**config.mk**
```make
export PLATFORM = ihp-sg13g2
export DESIGN_NAME = bit_pix_bram_writer
export DESIGN_NICKNAME = d
export VERILOG_FILES = /design/src/rtl/bit_pix_bram_writer.sv
export SDC_FILE = /design/constraint.sdc
export NUM_CORES = 1
export LEC_CHECK = 0
export BUFFER_PORTS_ARGS = -buffer_cell sg13g2_buf_4
export CAP_MARGIN = 20
export CORE_MARGIN = 20
export CORE_UTILIZATION = 50
export CTS_BUF_LIST = sg13g2_buf_16
export DETAILED_ROUTE_END_ITERATION = 6
export PLACE_DENSITY = 0.74
export SLEW_MARGIN = 25
export SYNTH_ARGS = -nofsm -noshare
export SYNTH_HDL_FRONTEND = slang
export SYNTH_SLANG_ARGS = --single-unit
```
**constraint.sdc**
```tcl
create_clock -name clk -period 1.9 [get_ports clk]
set_input_delay 0 -clock clk [delete_from_list [all_inputs] [get_ports clk]]
set_output_delay 0 -clock clk [all_outputs]
set_load 0.02 [all_outputs]
```
**src/rtl/bit_pix_bram_writer.sv**
```systemverilog
// bit_pix_bram_writer
//
// Write-side sequencer for the bit-pixel BRAM that feeds the block matcher.
// The block takes in a 16-bit Avalon-ST stream of packed bit-pixels. Each
// packet is one frame, and its first word carries SOP. The block drives the
// BRAM write port with a word address, a third index and a write strobe.
// Frames alternate between two buffers (ping-pong). A buffer that the block
// matcher is still reading is held off, but only before a frame starts.
//
// Frame layout: left third (0), center third (1), right third (2), one after
// another. The thirds hold THIRD_END, CENTER_END and THIRD_END words. In
// buffer 1, each word address is offset by the word count of its own third.
//
// Ports
//   clk, reset_n          single clock, asynchronous active-low reset
//   asi_valid/asi_data/asi_startofpacket/asi_ready
//                         Avalon-ST sink (LSB of asi_data = leftmost pixel)
//   wr_address/wr_third/wr_writedata/wr_write
//                         registered BRAM write port, one cycle after acceptance
//   bm_idle, bm_working_buf
//                         block-matcher status used to hold off a busy buffer
//   buf_index             buffer currently being filled
//   image_number          count of completed frames
//   frame_done            one-cycle pulse on the last write of a frame
//   sync_err              one-cycle pulse when SOP restarts a frame mid-stream
//
// Optional feature macro: BPW_SOP_RESYNC_EN
//   defined   - SOP seen while writing restarts the frame at (third 0, word 0)
//               of the same buffer and pulses sync_err
//   undefined - SOP while writing is ignored; sync_err is tied low

module bit_pix_bram_writer #(
  parameter int THIRD_WIDTH  = 240,
  parameter int CENTER_WIDTH = 304,
  parameter int THIRD_HEIGHT = 480,
  parameter int WORD_BITS    = 16
) (
  input  logic        clk,
  input  logic        reset_n,

  input  logic        asi_valid,
  input  logic [15:0] asi_data,
  input  logic        asi_startofpacket,
  output logic        asi_ready,

  output logic [15:0] wr_address,
  output logic [1:0]  wr_third,
  output logic [15:0] wr_writedata,
  output logic        wr_write,

  input  logic        bm_idle,
  input  logic        bm_working_buf,

  output logic        buf_index,
  output logic [31:0] image_number,
  output logic        frame_done,
  output logic        sync_err
);

  localparam logic [15:0] THIRD_END  = 16'(THIRD_WIDTH  * THIRD_HEIGHT / WORD_BITS);
  localparam logic [15:0] CENTER_END = 16'(CENTER_WIDTH * THIRD_HEIGHT / WORD_BITS);

  localparam logic [0:0] ST_IDLE  = 1'b0;
  localparam logic [0:0] ST_WRITE = 1'b1;

  // State registers
  logic [0:0]  state_q,        state_d;
  logic [15:0] word_addr_q,    word_addr_d;
  logic [1:0]  third_q,        third_d;
  logic        buf_index_q,    buf_index_d;
  logic [31:0] image_number_q, image_number_d;

  // Registered write-port outputs
  logic [15:0] wr_address_q,   wr_address_d;
  logic [1:0]  wr_third_q,     wr_third_d;
  logic [15:0] wr_writedata_q, wr_writedata_d;
  logic        wr_write_q,     wr_write_d;
  logic        frame_done_q,   frame_done_d;
  logic        sync_err_q,     sync_err_d;

  // Combinational helpers
  logic        buf_busy;
  logic        accept;
  logic        do_write;
  logic [1:0]  tgt_third;
  logic [15:0] tgt_word;
  logic [15:0] tgt_end;

  // The busy check only gates IDLE. Once a frame is in progress it runs to
  // the end without stalling, so the block matcher must finish first.
  always_comb begin
    buf_busy  = !bm_idle && (bm_working_buf == buf_index_q);
    asi_ready = (state_q == ST_WRITE) || !buf_busy;
    accept    = asi_valid && asi_ready;
  end

  always_comb begin
    state_d        = state_q;
    word_addr_d    = word_addr_q;
    third_d        = third_q;
    buf_index_d    = buf_index_q;
    image_number_d = image_number_q;

    wr_address_d   = wr_address_q;
    wr_third_d     = wr_third_q;
    wr_writedata_d = wr_writedata_q;
    wr_write_d     = 1'b0;
    frame_done_d   = 1'b0;
    sync_err_d     = 1'b0;

    do_write  = 1'b0;
    tgt_third = third_q;
    tgt_word  = word_addr_q;

    // Decide whether this beat is written, and where.
    if (accept) begin
      if (state_q == ST_IDLE) begin
        // Non-SOP beats in IDLE are consumed and discarded.
        if (asi_startofpacket) begin
          do_write  = 1'b1;
          tgt_third = 2'd0;
          tgt_word  = 16'd0;
          state_d   = ST_WRITE;
        end
      end else begin
        do_write = 1'b1;
`ifdef BPW_SOP_RESYNC_EN
        // Restart inside the same buffer. The partial frame is overwritten,
        // so there is no toggle and no count.
        if (asi_startofpacket) begin
          tgt_third  = 2'd0;
          tgt_word   = 16'd0;
          sync_err_d = 1'b1;
        end
`endif
      end
    end

    tgt_end = (tgt_third == 2'd1) ? CENTER_END : THIRD_END;

    if (do_write) begin
      wr_write_d     = 1'b1;
      wr_third_d     = tgt_third;
      wr_writedata_d = asi_data;
      // Buffer 1 starts right after buffer 0 within each third.
      wr_address_d   = buf_index_q ? (tgt_end + tgt_word) : tgt_word;

      // Advance from the word that was just written.
      if (tgt_word == tgt_end - 16'd1) begin
        word_addr_d = 16'd0;
        if (tgt_third == 2'd2) begin
          third_d        = 2'd0;
          frame_done_d   = 1'b1;
          buf_index_d    = !buf_index_q;
          image_number_d = image_number_q + 32'd1;
          state_d        = ST_IDLE;
        end else begin
          third_d = tgt_third + 2'd1;
        end
      end else begin
        word_addr_d = tgt_word + 16'd1;
        third_d     = tgt_third;
      end
    end
  end

  always_ff @(posedge clk or negedge reset_n) begin
    if (!reset_n) begin
      state_q        <= ST_IDLE;
      word_addr_q    <= 16'd0;
      third_q        <= 2'd0;
      buf_index_q    <= 1'b0;
      image_number_q <= 32'd0;
      wr_address_q   <= 16'd0;
      wr_third_q     <= 2'd0;
      wr_writedata_q <= 16'd0;
      wr_write_q     <= 1'b0;
      frame_done_q   <= 1'b0;
      sync_err_q     <= 1'b0;
    end else begin
      state_q        <= state_d;
      word_addr_q    <= word_addr_d;
      third_q        <= third_d;
      buf_index_q    <= buf_index_d;
      image_number_q <= image_number_d;
      wr_address_q   <= wr_address_d;
      wr_third_q     <= wr_third_d;
      wr_writedata_q <= wr_writedata_d;
      wr_write_q     <= wr_write_d;
      frame_done_q   <= frame_done_d;
      sync_err_q     <= sync_err_d;
    end
  end

  assign wr_address   = wr_address_q;
  assign wr_third     = wr_third_q;
  assign wr_writedata = wr_writedata_q;
  assign wr_write     = wr_write_q;
  assign buf_index    = buf_index_q;
  assign image_number = image_number_q;
  assign frame_done   = frame_done_q;
`ifdef BPW_SOP_RESYNC_EN
  assign sync_err     = sync_err_q;
`else
  assign sync_err     = 1'b0;
`endif

endmodule

```
==> tab_implementation.tex, run 1 <==
\begin{tabular}{lr}
\hline
Metric & Value \\
\hline
\multicolumn{2}{l}{\textbf{Clock network}} \\
Clock insertion delay at the later pin of the skew report & around 220 ps \\
Post-cts gate resize count & 0 \\
Clock slew seen by the registers of the worst setup and hold paths & about 30 ps \\
CTS Root Buffer Type & buf\_16 \\
Number of buffers created by CTS & 17 \\
Clock tree from TritonCTS & built \\
TritonCTS sink count & 88 \\
Clock Tree Buf Depth & 2 \\
H-tree Lvls & 4 \\
\multicolumn{2}{l}{\textbf{Pwr}} \\
P\_sw & around 900 uW \\
Total internal power & around 4.2 mW \\
Worst IR drop on VDD & $\sim$4400 uV \\
Fraction of power consumed by sequential logic & about 54\% \\
Share of total power in combinational logic & under 10\% \\
Clock share of power & 36.5\% \\
Total chip power & 5.15 mW \\
P per Cell Area & between 400 and 500 mW/mm\^{}2 \\
Leak Pwr & 438 nW \\
Switching share of power & between 10\% and 20\% \\
\multicolumn{2}{l}{\textbf{Floorplanning}} \\
Core Area & 0.0160 mm\^{}2 \\
Initial Utilization & between 50\% and 60\% \\
Die Ht & 169 um \\
Standard-cell row count & 33 \\
Chip width & 169 um \\
Boundary pin count & 93 \\
Die Footprint & between 0.02 and 0.03 mm\^{}2 \\
Tap Count & 0 \\
\multicolumn{2}{l}{\textbf{Synthesis}} \\
Netlist Area Pre-Place & a little over 0.008 mm\^{}2 \\
Area share of the largest cell type after synthesis & a little over half \\
Library cell with the largest summed area after synthesis & dfrbpq\_1 \\
Number of warnings issued by yosys & 1 \\
Synth Net Count & 473 \\
Mean instance size in the synthesized netlist & approximately 18 um\^{}2 \\
Number of synthesized register bits & between 80 and 90 \\
Sequential area share after synthesis & between 50\% and 60\% \\
Gate Count Post-Synth & around 450 \\
Cell types occupying the most area after synthesis & dfrbpq\_1 52\%, xnor2\_1 7.0\%, mux2\_1 4.4\%, o21ai\_1 4.0\%, nand2\_1 3.8\% \\
Netlist cell types & 37 \\
\multicolumn{2}{l}{\textbf{Worst setup path}} \\
Reg2reg path depth & 8 \\
End of the worst register-to-register path & image\_number[10] \\
CP Cell Sequence & and4\_1 > and3\_2 > nand3\_1 > buf\_1 > nor3\_2 > buf\_1 > nand4\_1 > xnor2\_1 \\
Endpoint required time on the critical path & roughly 2000 ps \\
Top cell by count, worst path & buf\_1 \\
Arrival time reported for the critical path endpoint & $\sim$1800 ps \\
R2R Path Start & word\_addr\_q[0] \\
Reg-to-reg slack, setup & about 200 ps \\
Critical Path Source Type & flip-flop \\
Critical path class & flip-flop to flip-flop \\
Crit path largest cell delay & between 200 and 300 ps \\
Element type at the critical path end & flip-flop \\
Cell with the biggest individual delay on the critical path & dfrbpq\_1 \\
Crit path max fanout & 8 \\
\multicolumn{2}{l}{\textbf{Hold path}} \\
Worst min path class & input port to flip-flop \\
End of the worst hold path & wr\_address[1] \\
Hold path start & asi\_startofpacket \\
Cell depth of the worst min-delay path & 5 \\
\multicolumn{2}{l}{\textbf{Timing}} \\
Worst-Margin Slew & between 300 and 400 ps \\
Number of pins exceeding their max-slew limit in the final report & 0 \\
Hold Fails Final Rpt & 0 \\
Relative max-transition margin & around 86\% \\
Setup repair after global routing missed its margin & false \\
Fraction of the cycle the final worst path needs & around nine tenths \\
Post-route setup TNS & 0 ps \\
Crit path time final & roughly 1700 ps \\
\# setup viols final & 0 \\
Timing-limited maximum frequency & 587 MHz \\
Setup skew after layout & about 11 ps \\
Max-fanout violation count & 1 \\
\multicolumn{2}{l}{\textbf{Route}} \\
Remaining antenna violation count & 0 \\
Amount of wire on Metal3 after detailed routing & about 6700 um \\
Total via count in the routed design & $\sim$3600 \\
Final routed wire length divided by cell count & 27.4 um \\
Wire length the detailed router placed on Metal2 & about 8600 um \\
Total length of routed wires & around 16000 um \\
DRC & 0 \\
Metal4 Routed Length & 642 um \\
Via density per instance & between 6 and 7 \\
Drt pass-1 iters & 4 \\
Number of DRC markers after the initial detailed-route iteration & approximately 160 \\
\multicolumn{2}{l}{\textbf{Final layout}} \\
Antenna diode count & 0 \\
Highest-count cells in the layout ignoring fill and taps & 91 x buf\_4, 88 x dfrbpq\_1, 43 x nand2\_1 \\
Signed area change from the synthesized netlist to the final layout & 26.5\% \\
Commonest non-fill, non-tap cell in the layout & buf\_4 \\
Final cell count without fillers & 584 \\
Net count of the finished layout & 600 \\
Proportion of layout cells with a drive suffix above 1 & approximately a fifth \\
\multicolumn{2}{l}{\textbf{Placement}} \\
Detailed Place HPWL & 12100 um \\
Port bufs & 91 \\
Weighted congestion at the end of routability-driven global placement & 0.535 \\
Inst Count DP & 541 \\
\multicolumn{2}{l}{\textbf{Global routing}} \\
Antenna violations before repair & 0 \\
Via count of the first global-routing pass & between 3000 and 4000 \\
Overall fraction of global-route tracks in use & under 10\% \\
Grt ovf & 0 \\
Wire length of the first global-routing pass & between 20000 and 30000 um \\
Largest net degree at the start of global routing & 17 \\
\multicolumn{2}{l}{\textbf{Run status}} \\
Violated checks & max-fanout violations \\
Outcome & finished with violations \\
\multicolumn{2}{l}{\textbf{Run}} \\
Number of maximum-capacitance violations & 0 \\
\hline
\end{tabular}
metrics by stage:
stage	setup WS, ps	cell area (um^2)	utilization, %	hold WS [ps]
after detailed placement	228	9350	58.5	169
after CTS	222	10500	65.4	237
after global placement	335	9350	58.5	165
after global routing	94.1	10500	65.4	249
final	196	10500	65.4	241
after floorplan	347	8270	-	73.8
critical path: cells and delay by family, from the launching register on:
family	cells	cell delay, ps
AND/OR/NAND/NOR	5	880
XOR/XNOR	1	120
flip-flops	1	260
buffers and inverters	2	330
final cells by class:
class	count	area (um^2)
Clock buffer	17	771
Tie cell	1	7.26
Inverter	17	92.5
Fill cell	731	5530
Sequential cell	88	4310
Clock inverter	8	43.5
Timing Repair Buffer	153	1940
Multi-Input combinational cell	300	3290
synthesized netlist by cell type:
cell / instances
dfrbpq_1: 88
nand2_1: 43
xnor2_1: 40
o21ai_1: 36
nand3_1: 30
buf_1: 25
mux2_1: 20
inv_1: 17
nor3_1: 15
a22oi_1: 14
and2_1: 13
nor2_1: 13
a21oi_1: 12
nand4_1: 12
a21o_1: 9
buf_8: 9
and4_1: 6
buf_4: 6
xor2_1: 5
and3_1: 4
buf_2: 4
nor4_1: 4
a221oi_1: 3
nand3b_1: 3
nor4_2: 3
or3_1: 3
nor2b_1: 2
nor3_2: 2
or2_1: 2
a21oi_2: 1
and3_2: 1
and4_2: 1
buf_16: 1
nand2b_1: 1
nor2_2: 1
or4_1: 1
tielo: 1
power by group through the flow:
stage | registers, mW | logic (mW) | clock network, mW
after floorplan | 2.84 | 0.231 | 0
after detailed placement | 2.80 | 0.468 | 0
after CTS | 2.78 | 0.494 | 1.91
after global placement | 2.80 | 0.460 | 0
after global routing | 2.80 | 0.527 | 1.98
final | 2.79 | 0.488 | 1.88
worst max path at each step:
stage | start | endpoint | slack, ps | depth (start not counted)
3_3_place_gp | word_addr_q[0] | image_number[31] | 340 | 7
4_1_cts | word_addr_q[0] | image_number[10] | 220 | 8
2_1_floorplan | word_addr_q[0] | image_number[27] | 350 | 10
5_1_grt | word_addr_q[0] | image_number[10] | 90 | 8
3_5_place_dp | word_addr_q[0] | image_number[10] | 230 | 8
6_report | word_addr_q[0] | image_number[10] | 200 | 8
state kept, by name (all words and copies together), names as in the netlist, 2 cells and up:
register / flops
image_number: 32
wr_address: 16
word_addr_q: 16
wr_third: 2
third_q: 2
wr_writedata: 16
metal layers:
| metal | track usage [%] | share of wire (%) |
|---|---|---|
| Metal5 | 0 | 0 |
| Metal3 | 11.3 | 42 |
| Metal4 | 0.161 | 4.0 |
| Metal2 | 20.9 | 54 |
cell families (layout without fill, tap and decap cells):
kind of cell	Yosys count	count (layout)	synth area share, %
AND/OR/NAND/NOR	160	160	18.4
AO/OA/AOI/OAI	75	75	9.19
flip-flops	88	88	52.1
other	1	1	0.0878
buffers and inverters	62	195	7.92
XOR/XNOR	45	45	7.90
multiplexers	20	20	4.39
repair_timing:
action	4_1_cts	5_1_grt
setup buffers	0	0
hold buffers	18	0
endpoints found under the hold margin	20	0
No activity file was read; power rests on OpenSTA's default activity.
==> run 2: changes to the inputs <==
--- a/config.mk
+++ b/config.mk
@@ -10,8 +10,10 @@
 export CORE_MARGIN = 20
 export CORE_UTILIZATION = 50
 export CTS_BUF_LIST = sg13g2_buf_16
+export CTS_CLUSTER_DIAMETER = 100
 export DETAILED_ROUTE_END_ITERATION = 6
 export PLACE_DENSITY = 0.74
+export REMOVE_ABC_BUFFERS = 1
 export SLEW_MARGIN = 25
 export SYNTH_ARGS = -nofsm -noshare
 export SYNTH_HDL_FRONTEND = slang
==> tab_implementation.tex, run 2 (synthesis gave the netlist of run 1 again) <==
\begin{tabular}{lr}
\hline
Metric & Value \\
\hline
\multicolumn{2}{l}{\textbf{Run status}} \\
Outcome & finished with violations \\
Violated checks & max-fanout violations \\
\multicolumn{2}{l}{\textbf{Final layout}} \\
Highest-count cells in the layout ignoring fill and taps & 92 x buf\_4, 88 x dfrbpq\_1, 50 x buf\_1 \\
Combined flip-flop and latch cell area & between 0.004 and 0.005 mm\^{}2 \\
Commonest non-fill, non-tap cell in the layout & buf\_4 \\
Net count of the finished layout & between 600 and 700 \\
Antenna diode count & 0 \\
Combined area of the multi-input logic cells & 0.00329 mm\^{}2 \\
Signed area change from the synthesized netlist to the final layout & 27.1\% \\
Number of fillers in the final layout & about 740 \\
Number of flip-flops under the largest register name & 32 \\
Proportion of layout cells with a drive suffix above 1 & about a fifth \\
\multicolumn{2}{l}{\textbf{Floorplanning}} \\
Initial Utilization & 51.7\% \\
Die Footprint & approximately 0.028 mm\^{}2 \\
Standard-cell row count & 33 \\
Chip width & between 150 and 200 um \\
Core Area & 0.0160 mm\^{}2 \\
Tap Count & 0 \\
Boundary pin count & between 90 and 100 \\
Die Ht & roughly 170 um \\
\multicolumn{2}{l}{\textbf{Pwr}} \\
Worst IR drop on VDD & 3860 uV \\
P per Cell Area & between 400 and 500 mW/mm\^{}2 \\
Leak Pwr & 432 nW \\
\multicolumn{2}{l}{\textbf{Timing}} \\
Max-fanout violation count & 1 \\
Relative max-transition margin & 85.2\% \\
Worst-Margin Slew & between 300 and 400 ps \\
Crit path time final & $\sim$1800 ps \\
Setup skew after layout & $\sim$7.9 ps \\
Number of pins exceeding their max-slew limit in the final report & 0 \\
Timing-limited maximum frequency & about 560 MHz \\
\# setup viols final & 0 \\
Worst hold slack after final layout & between 150 and 200 ps \\
Fraction of the cycle the final worst path needs & between 90\% and 100\% \\
Post-route setup TNS & 0 ps \\
Hold Fails Final Rpt & 0 \\
Setup repair after global routing missed its margin & false \\
\multicolumn{2}{l}{\textbf{Clock network}} \\
TritonCTS sink count & between 80 and 90 \\
CTS Root Buffer Type & buf\_16 \\
H-tree Lvls & 4 \\
Number of post-CTS setup repair buffers & 0 \\
Post-cts gate resize count & 0 \\
Clock insertion delay at the later pin of the skew report & between 200 and 250 ps \\
Clock Tree Buf Depth & 2 \\
Clock tree from TritonCTS & built \\
Clock slew seen by the registers of the worst setup and hold paths & 20 ps \\
Number of buffers added to fix hold violations after cts & 18 \\
Number of buffers created by CTS & 17 \\
\multicolumn{2}{l}{\textbf{Global routing}} \\
Antenna violations before repair & 0 \\
Grt ovf & 0 \\
Via count of the first global-routing pass & around 3700 \\
Largest net degree at the start of global routing & 17 \\
Wire length of the first global-routing pass & 24700 um \\
Overall fraction of global-route tracks in use & under 10\% \\
\multicolumn{2}{l}{\textbf{Worst setup path}} \\
Element type at the critical path end & flip-flop \\
Critical path class & flip-flop to flip-flop \\
CP Cell Sequence & nand3b\_1 > nor3\_1 > o21ai\_1 > nor4\_2 > buf\_1 > nand3\_1 > xnor2\_1 \\
Reg2reg path depth & 7 \\
Cell with the biggest individual delay on the critical path & nor4\_2 \\
Endpoint required time on the critical path & roughly 2000 ps \\
Number of gates on the worst path with buffers counted & 7 \\
Critical Path Source Type & flip-flop \\
Crit path largest cell delay & about 380 ps \\
Arrival time reported for the critical path endpoint & around 1900 ps \\
Kind of cell adding the most delay to the critical path & simple AND/OR/NAND/NOR gates \\
Total buffers and inverters traversed by the critical path & 1 \\
Crit path max fanout & 8 \\
\multicolumn{2}{l}{\textbf{Hold path}} \\
Worst min path class & input port to flip-flop \\
Cell depth of the worst min-delay path & 5 \\
\multicolumn{2}{l}{\textbf{Route}} \\
Drt pass-1 iters & 4 \\
Total via count in the routed design & approximately 3600 \\
Total length of routed wires & around 16000 um \\
DRC & 0 \\
Number of DRC markers after the initial detailed-route iteration & 153 \\
Remaining antenna violation count & 0 \\
Final routed wire length divided by cell count & about 26 um \\
Via density per instance & just over 6 \\
\multicolumn{2}{l}{\textbf{Placement}} \\
Port bufs & around 90 \\
Weighted congestion at the end of routability-driven global placement & between 0.5 and 0.6 \\
Detailed Place HPWL & $\sim$12000 um \\
\multicolumn{2}{l}{\textbf{Run}} \\
Number of maximum-capacitance violations & 0 \\
\hline
\end{tabular}
-- run 2: changes by cell type in the layout (fill, tap and decap cells not counted), sizes merged --
cell	change
buf	+7
-- run 2: worst paths after layout --
check,start,slack (ps),to
setup / recovery,word_addr_q[13],110,image_number[24]
hold / removal,asi_startofpacket,160,wr_address[13]
setup reg to reg,word_addr_q[13],110,image_number[24]
hold reg to reg,wr_address[13],290,wr_address[13]
max in group asynchronous,reset_n,990,image_number[5]
min in group asynchronous,reset_n,390,wr_address[1]
-- run 2: layout make-up --
| cell class | instances | area share, % |
|---|---|---|
| Clock buffer | 17 | 7.34 |
| Clock inverter | 8 | 0.414 |
| Inverter | 17 | 0.880 |
| Multi-Input combinational cell | 300 | 31.3 |
| Sequential cell | 88 | 41.0 |
| Tie cell | 1 | 0.0690 |
| Timing Repair Buffer | 160 | 19.0 |
-- run 2: routing by layer --
metal | GRT usage [%] | vias to the layer above | wire length (um)
Metal2 | 20.3 | 1662 | 8520
Metal1 | - | 1895 | -
Metal4 | 0.0161 | 2 | 477
Metal3 | 11.3 | 84 | 6640
Metal5 | 0 | - | 6
-- run 2: through the flow --
| stage | setup slack, ps | utilization (%) | cell area (um^2) | power, mW | cells |
|---|---|---|---|---|---|
| after detailed placement | 103 | 58.8 | 9400 | 3.27 | 548 |
| final | 113 | 65.8 | 10500 | 5.15 | 591 |
| after floorplan | 8.64 | - | 7710 | 3.00 | 406 |
| after CTS | 89.4 | 65.8 | 10500 | 5.18 | 591 |
| after global placement | 191 | 58.8 | 9400 | 3.26 | 548 |
| after global routing | 24.7 | 65.8 | 10500 | 5.31 | 591 |
-- run 2: worst register-to-register path, delay by kind of cell, from the launching register on --
kind / cells / stage delay (ps)
DFF: 1 / 250
buffers and inverters: 1 / 200
and+or+nand+nor: 4 / 930
AOI/OAI and AO/OA: 1 / 190
xor gates and xnor gates: 1 / 100
-- run 2: power by group --
part	switching (mW)	total [mW]	internal [mW]
combinational	0.248	0.494	0.246
sequential	0.0755	2.78	2.70
clock	0.573	1.88	1.30
==> run 3: changes to the inputs <==
--- a/config.mk
+++ b/config.mk
@@ -12,7 +12,7 @@
 export CTS_BUF_LIST = sg13g2_buf_16
 export CTS_CLUSTER_DIAMETER = 100
 export DETAILED_ROUTE_END_ITERATION = 6
-export PLACE_DENSITY = 0.74
+export PLACE_DENSITY = 0.77
 export REMOVE_ABC_BUFFERS = 1
 export SLEW_MARGIN = 25
 export SYNTH_ARGS = -nofsm -noshare
==> tab_implementation.tex, run 3 (synthesis gave the netlist of run 1 again) <==
\begin{tabular}{lr}
\hline
Metric & Value \\
\hline
\multicolumn{2}{l}{\textbf{Run status}} \\
Outcome & finished with violations \\
Violated checks & max-fanout violations \\
\multicolumn{2}{l}{\textbf{Route}} \\
Total length of routed wires & roughly 16000 um \\
DRC & 0 \\
Number of DRC markers after the initial detailed-route iteration & 173 \\
Remaining antenna violation count & 0 \\
Drt pass-1 iters & 4 \\
Via density per instance & 6.26 \\
Total via count in the routed design & $\sim$3700 \\
Final routed wire length divided by cell count & between 20 and 30 um \\
\multicolumn{2}{l}{\textbf{Floorplanning}} \\
Chip width & $\sim$170 um \\
Core Area & 0.0160 mm\^{}2 \\
Standard-cell row count & 33 \\
Die Ht & 169 um \\
Tap Count & 0 \\
Die Footprint & between 0.02 and 0.03 mm\^{}2 \\
Initial Utilization & $\sim$52\% \\
Boundary pin count & 93 \\
\multicolumn{2}{l}{\textbf{Worst setup path}} \\
Critical Path Source Type & flip-flop \\
Reg2reg path depth & 7 \\
Critical path class & flip-flop to flip-flop \\
Crit path max fanout & 8 \\
Endpoint required time on the critical path & 1990 ps \\
Arrival time reported for the critical path endpoint & around 1800 ps \\
Element type at the critical path end & flip-flop \\
\multicolumn{2}{l}{\textbf{Timing}} \\
Max-fanout violation count & 1 \\
Slack of the critical path & between 150 and 200 ps \\
Fraction of the cycle the final worst path needs & slightly above 90\% \\
Setup skew after layout & about 2.8 ps \\
Post-route setup TNS & 0 ps \\
Crit path time final & $\sim$1700 ps \\
Worst-Margin Slew & around 340 ps \\
Setup repair after global routing missed its margin & false \\
Number of pins exceeding their max-slew limit in the final report & 0 \\
\# setup viols final & 0 \\
Relative max-transition margin & between 80 and 90\% \\
Timing-limited maximum frequency & approximately 580 MHz \\
Hold Fails Final Rpt & 0 \\
\multicolumn{2}{l}{\textbf{Pwr}} \\
Clock share of power & a little over a third \\
P per Cell Area & 491 mW/mm\^{}2 \\
Total internal power & $\sim$4.3 mW \\
Fraction of power consumed by sequential logic & a little over half \\
Worst IR drop on VDD & $\sim$3100 uV \\
P\_sw & roughly 900 uW \\
Share of total power in combinational logic & 9.6\% \\
Total chip power & between 5 and 6 mW \\
Switching share of power & approximately 18\% \\
Leak Pwr & between 400 and 500 nW \\
\multicolumn{2}{l}{\textbf{Final layout}} \\
Highest-count cells in the layout ignoring fill and taps & 91 x buf\_4, 88 x dfrbpq\_1, 45 x buf\_1 \\
Antenna diode count & 0 \\
Number of flip-flops under the largest register name & 32 \\
Signed area change from the synthesized netlist to the final layout & 27.0\% \\
Commonest non-fill, non-tap cell in the layout & buf\_4 \\
Final cell count without fillers & between 500 and 600 \\
Utilization of the core after routing & 65.7\% \\
Proportion of layout cells with a drive suffix above 1 & 20.5\% \\
Net count of the finished layout & $\sim$610 \\
\multicolumn{2}{l}{\textbf{Placement}} \\
Weighted congestion at the end of routability-driven global placement & roughly 0.53 \\
Port bufs & just over 90 \\
Setup slack after placement & between 150 and 200 ps \\
Inst Count DP & roughly 550 \\
Detailed Place HPWL & $\sim$12000 um \\
\multicolumn{2}{l}{\textbf{Clock network}} \\
Clock slew seen by the registers of the worst setup and hold paths & 20 ps \\
TritonCTS sink count & 88 \\
Number of post-CTS setup repair buffers & 0 \\
Clock tree from TritonCTS & built \\
CTS Root Buffer Type & buf\_16 \\
Clock Tree Buf Depth & 2 \\
Number of buffers created by CTS & 17 \\
Clock insertion delay at the later pin of the skew report & 210 ps \\
H-tree Lvls & 4 \\
\multicolumn{2}{l}{\textbf{Global routing}} \\
Largest net degree at the start of global routing & 17 \\
Antenna violations before repair & 0 \\
Wire length of the first global-routing pass & 25200 um \\
Grt ovf & 0 \\
Via count of the first global-routing pass & between 3000 and 4000 \\
Overall fraction of global-route tracks in use & under 10\% \\
\multicolumn{2}{l}{\textbf{Run}} \\
Number of maximum-capacitance violations & 0 \\
\multicolumn{2}{l}{\textbf{Hold path}} \\
Worst min path class & input port to output pin \\
Cell depth of the worst min-delay path & 4 \\
\hline
\end{tabular}
==> run 3: cell count changes in the layout (fill, tap and decap cells not counted) <==
cell / previous run / this run
buf_1: 50 / 45
buf_2: 0 / 4
buf_4: 92 / 91
==> run 3: layout make-up <==
type	count	area [um^2]
Clock buffer	17	771
Clock inverter	8	43.5
Fill cell	739	5490
Inverter	17	92.5
Multi-Input combinational cell	300	3290
Sequential cell	88	4310
Tie cell	1	7.26
Timing Repair Buffer	158	1980
==> run 3: routing by layer <==
metal | GRT usage [%] | routed length (um) | part of all wire (%)
Metal4 | 0.209 | 590 | 3.7
Metal2 | 20.7 | 8700 | 55
Metal3 | 11.1 | 6570 | 41
Metal5 | 0 | 0 | 0
==> run 3: power by group through the flow <==
stage | registers (mW) | clock network [mW] | logic [mW]
finish | 2.78 | 1.88 | 0.494
global placement | 2.79 | 0 | 0.461
floorplan | 2.85 | 0 | 0.148
detailed placement | 2.80 | 0 | 0.472
CTS | 2.78 | 1.90 | 0.498
global route | 2.80 | 1.96 | 0.533
==> run 3: what timing repair did <==
action,4_1_cts,5_1_grt
gates resized for setup,0,0
endpoints found under the hold margin,20,0
hold buffers,18,0
setup endpoints to repair,0,0
==> run 3: final timing paths <==
| path | slack [ps] | from | endpoint |
|---|---|---|---|
| worst max-delay path | 180 | word_addr_q[13] | image_number[28] |
| worst min-delay path | 240 | bm_idle | asi_ready |
| worst max register to register | 180 | word_addr_q[13] | image_number[28] |
| worst min register to register | 290 | wr_address[10] | wr_address[10] |
| max in group asynchronous | 830 | reset_n | wr_address[0] |
| min in group asynchronous | 390 | reset_n | wr_third[1] |
==> run 3: through the flow <==
stage | hold WS [ps] | instance area (um^2)
after floorplan | 73.8 | 7710
after global routing | 260 | 10500
final | 240 | 10500
after global placement | 171 | 9390
after CTS | 237 | 10500
after detailed placement | 178 | 9390
==> run 3: critical path: stages (launching register included) <==
cell	delay [ps]
dfrbpq_1	250
nand3b_1	290
nor4_2	200
nor3_2	120
nor4_2	260
buf_1	210
nand4_1	160
xnor2_1	110
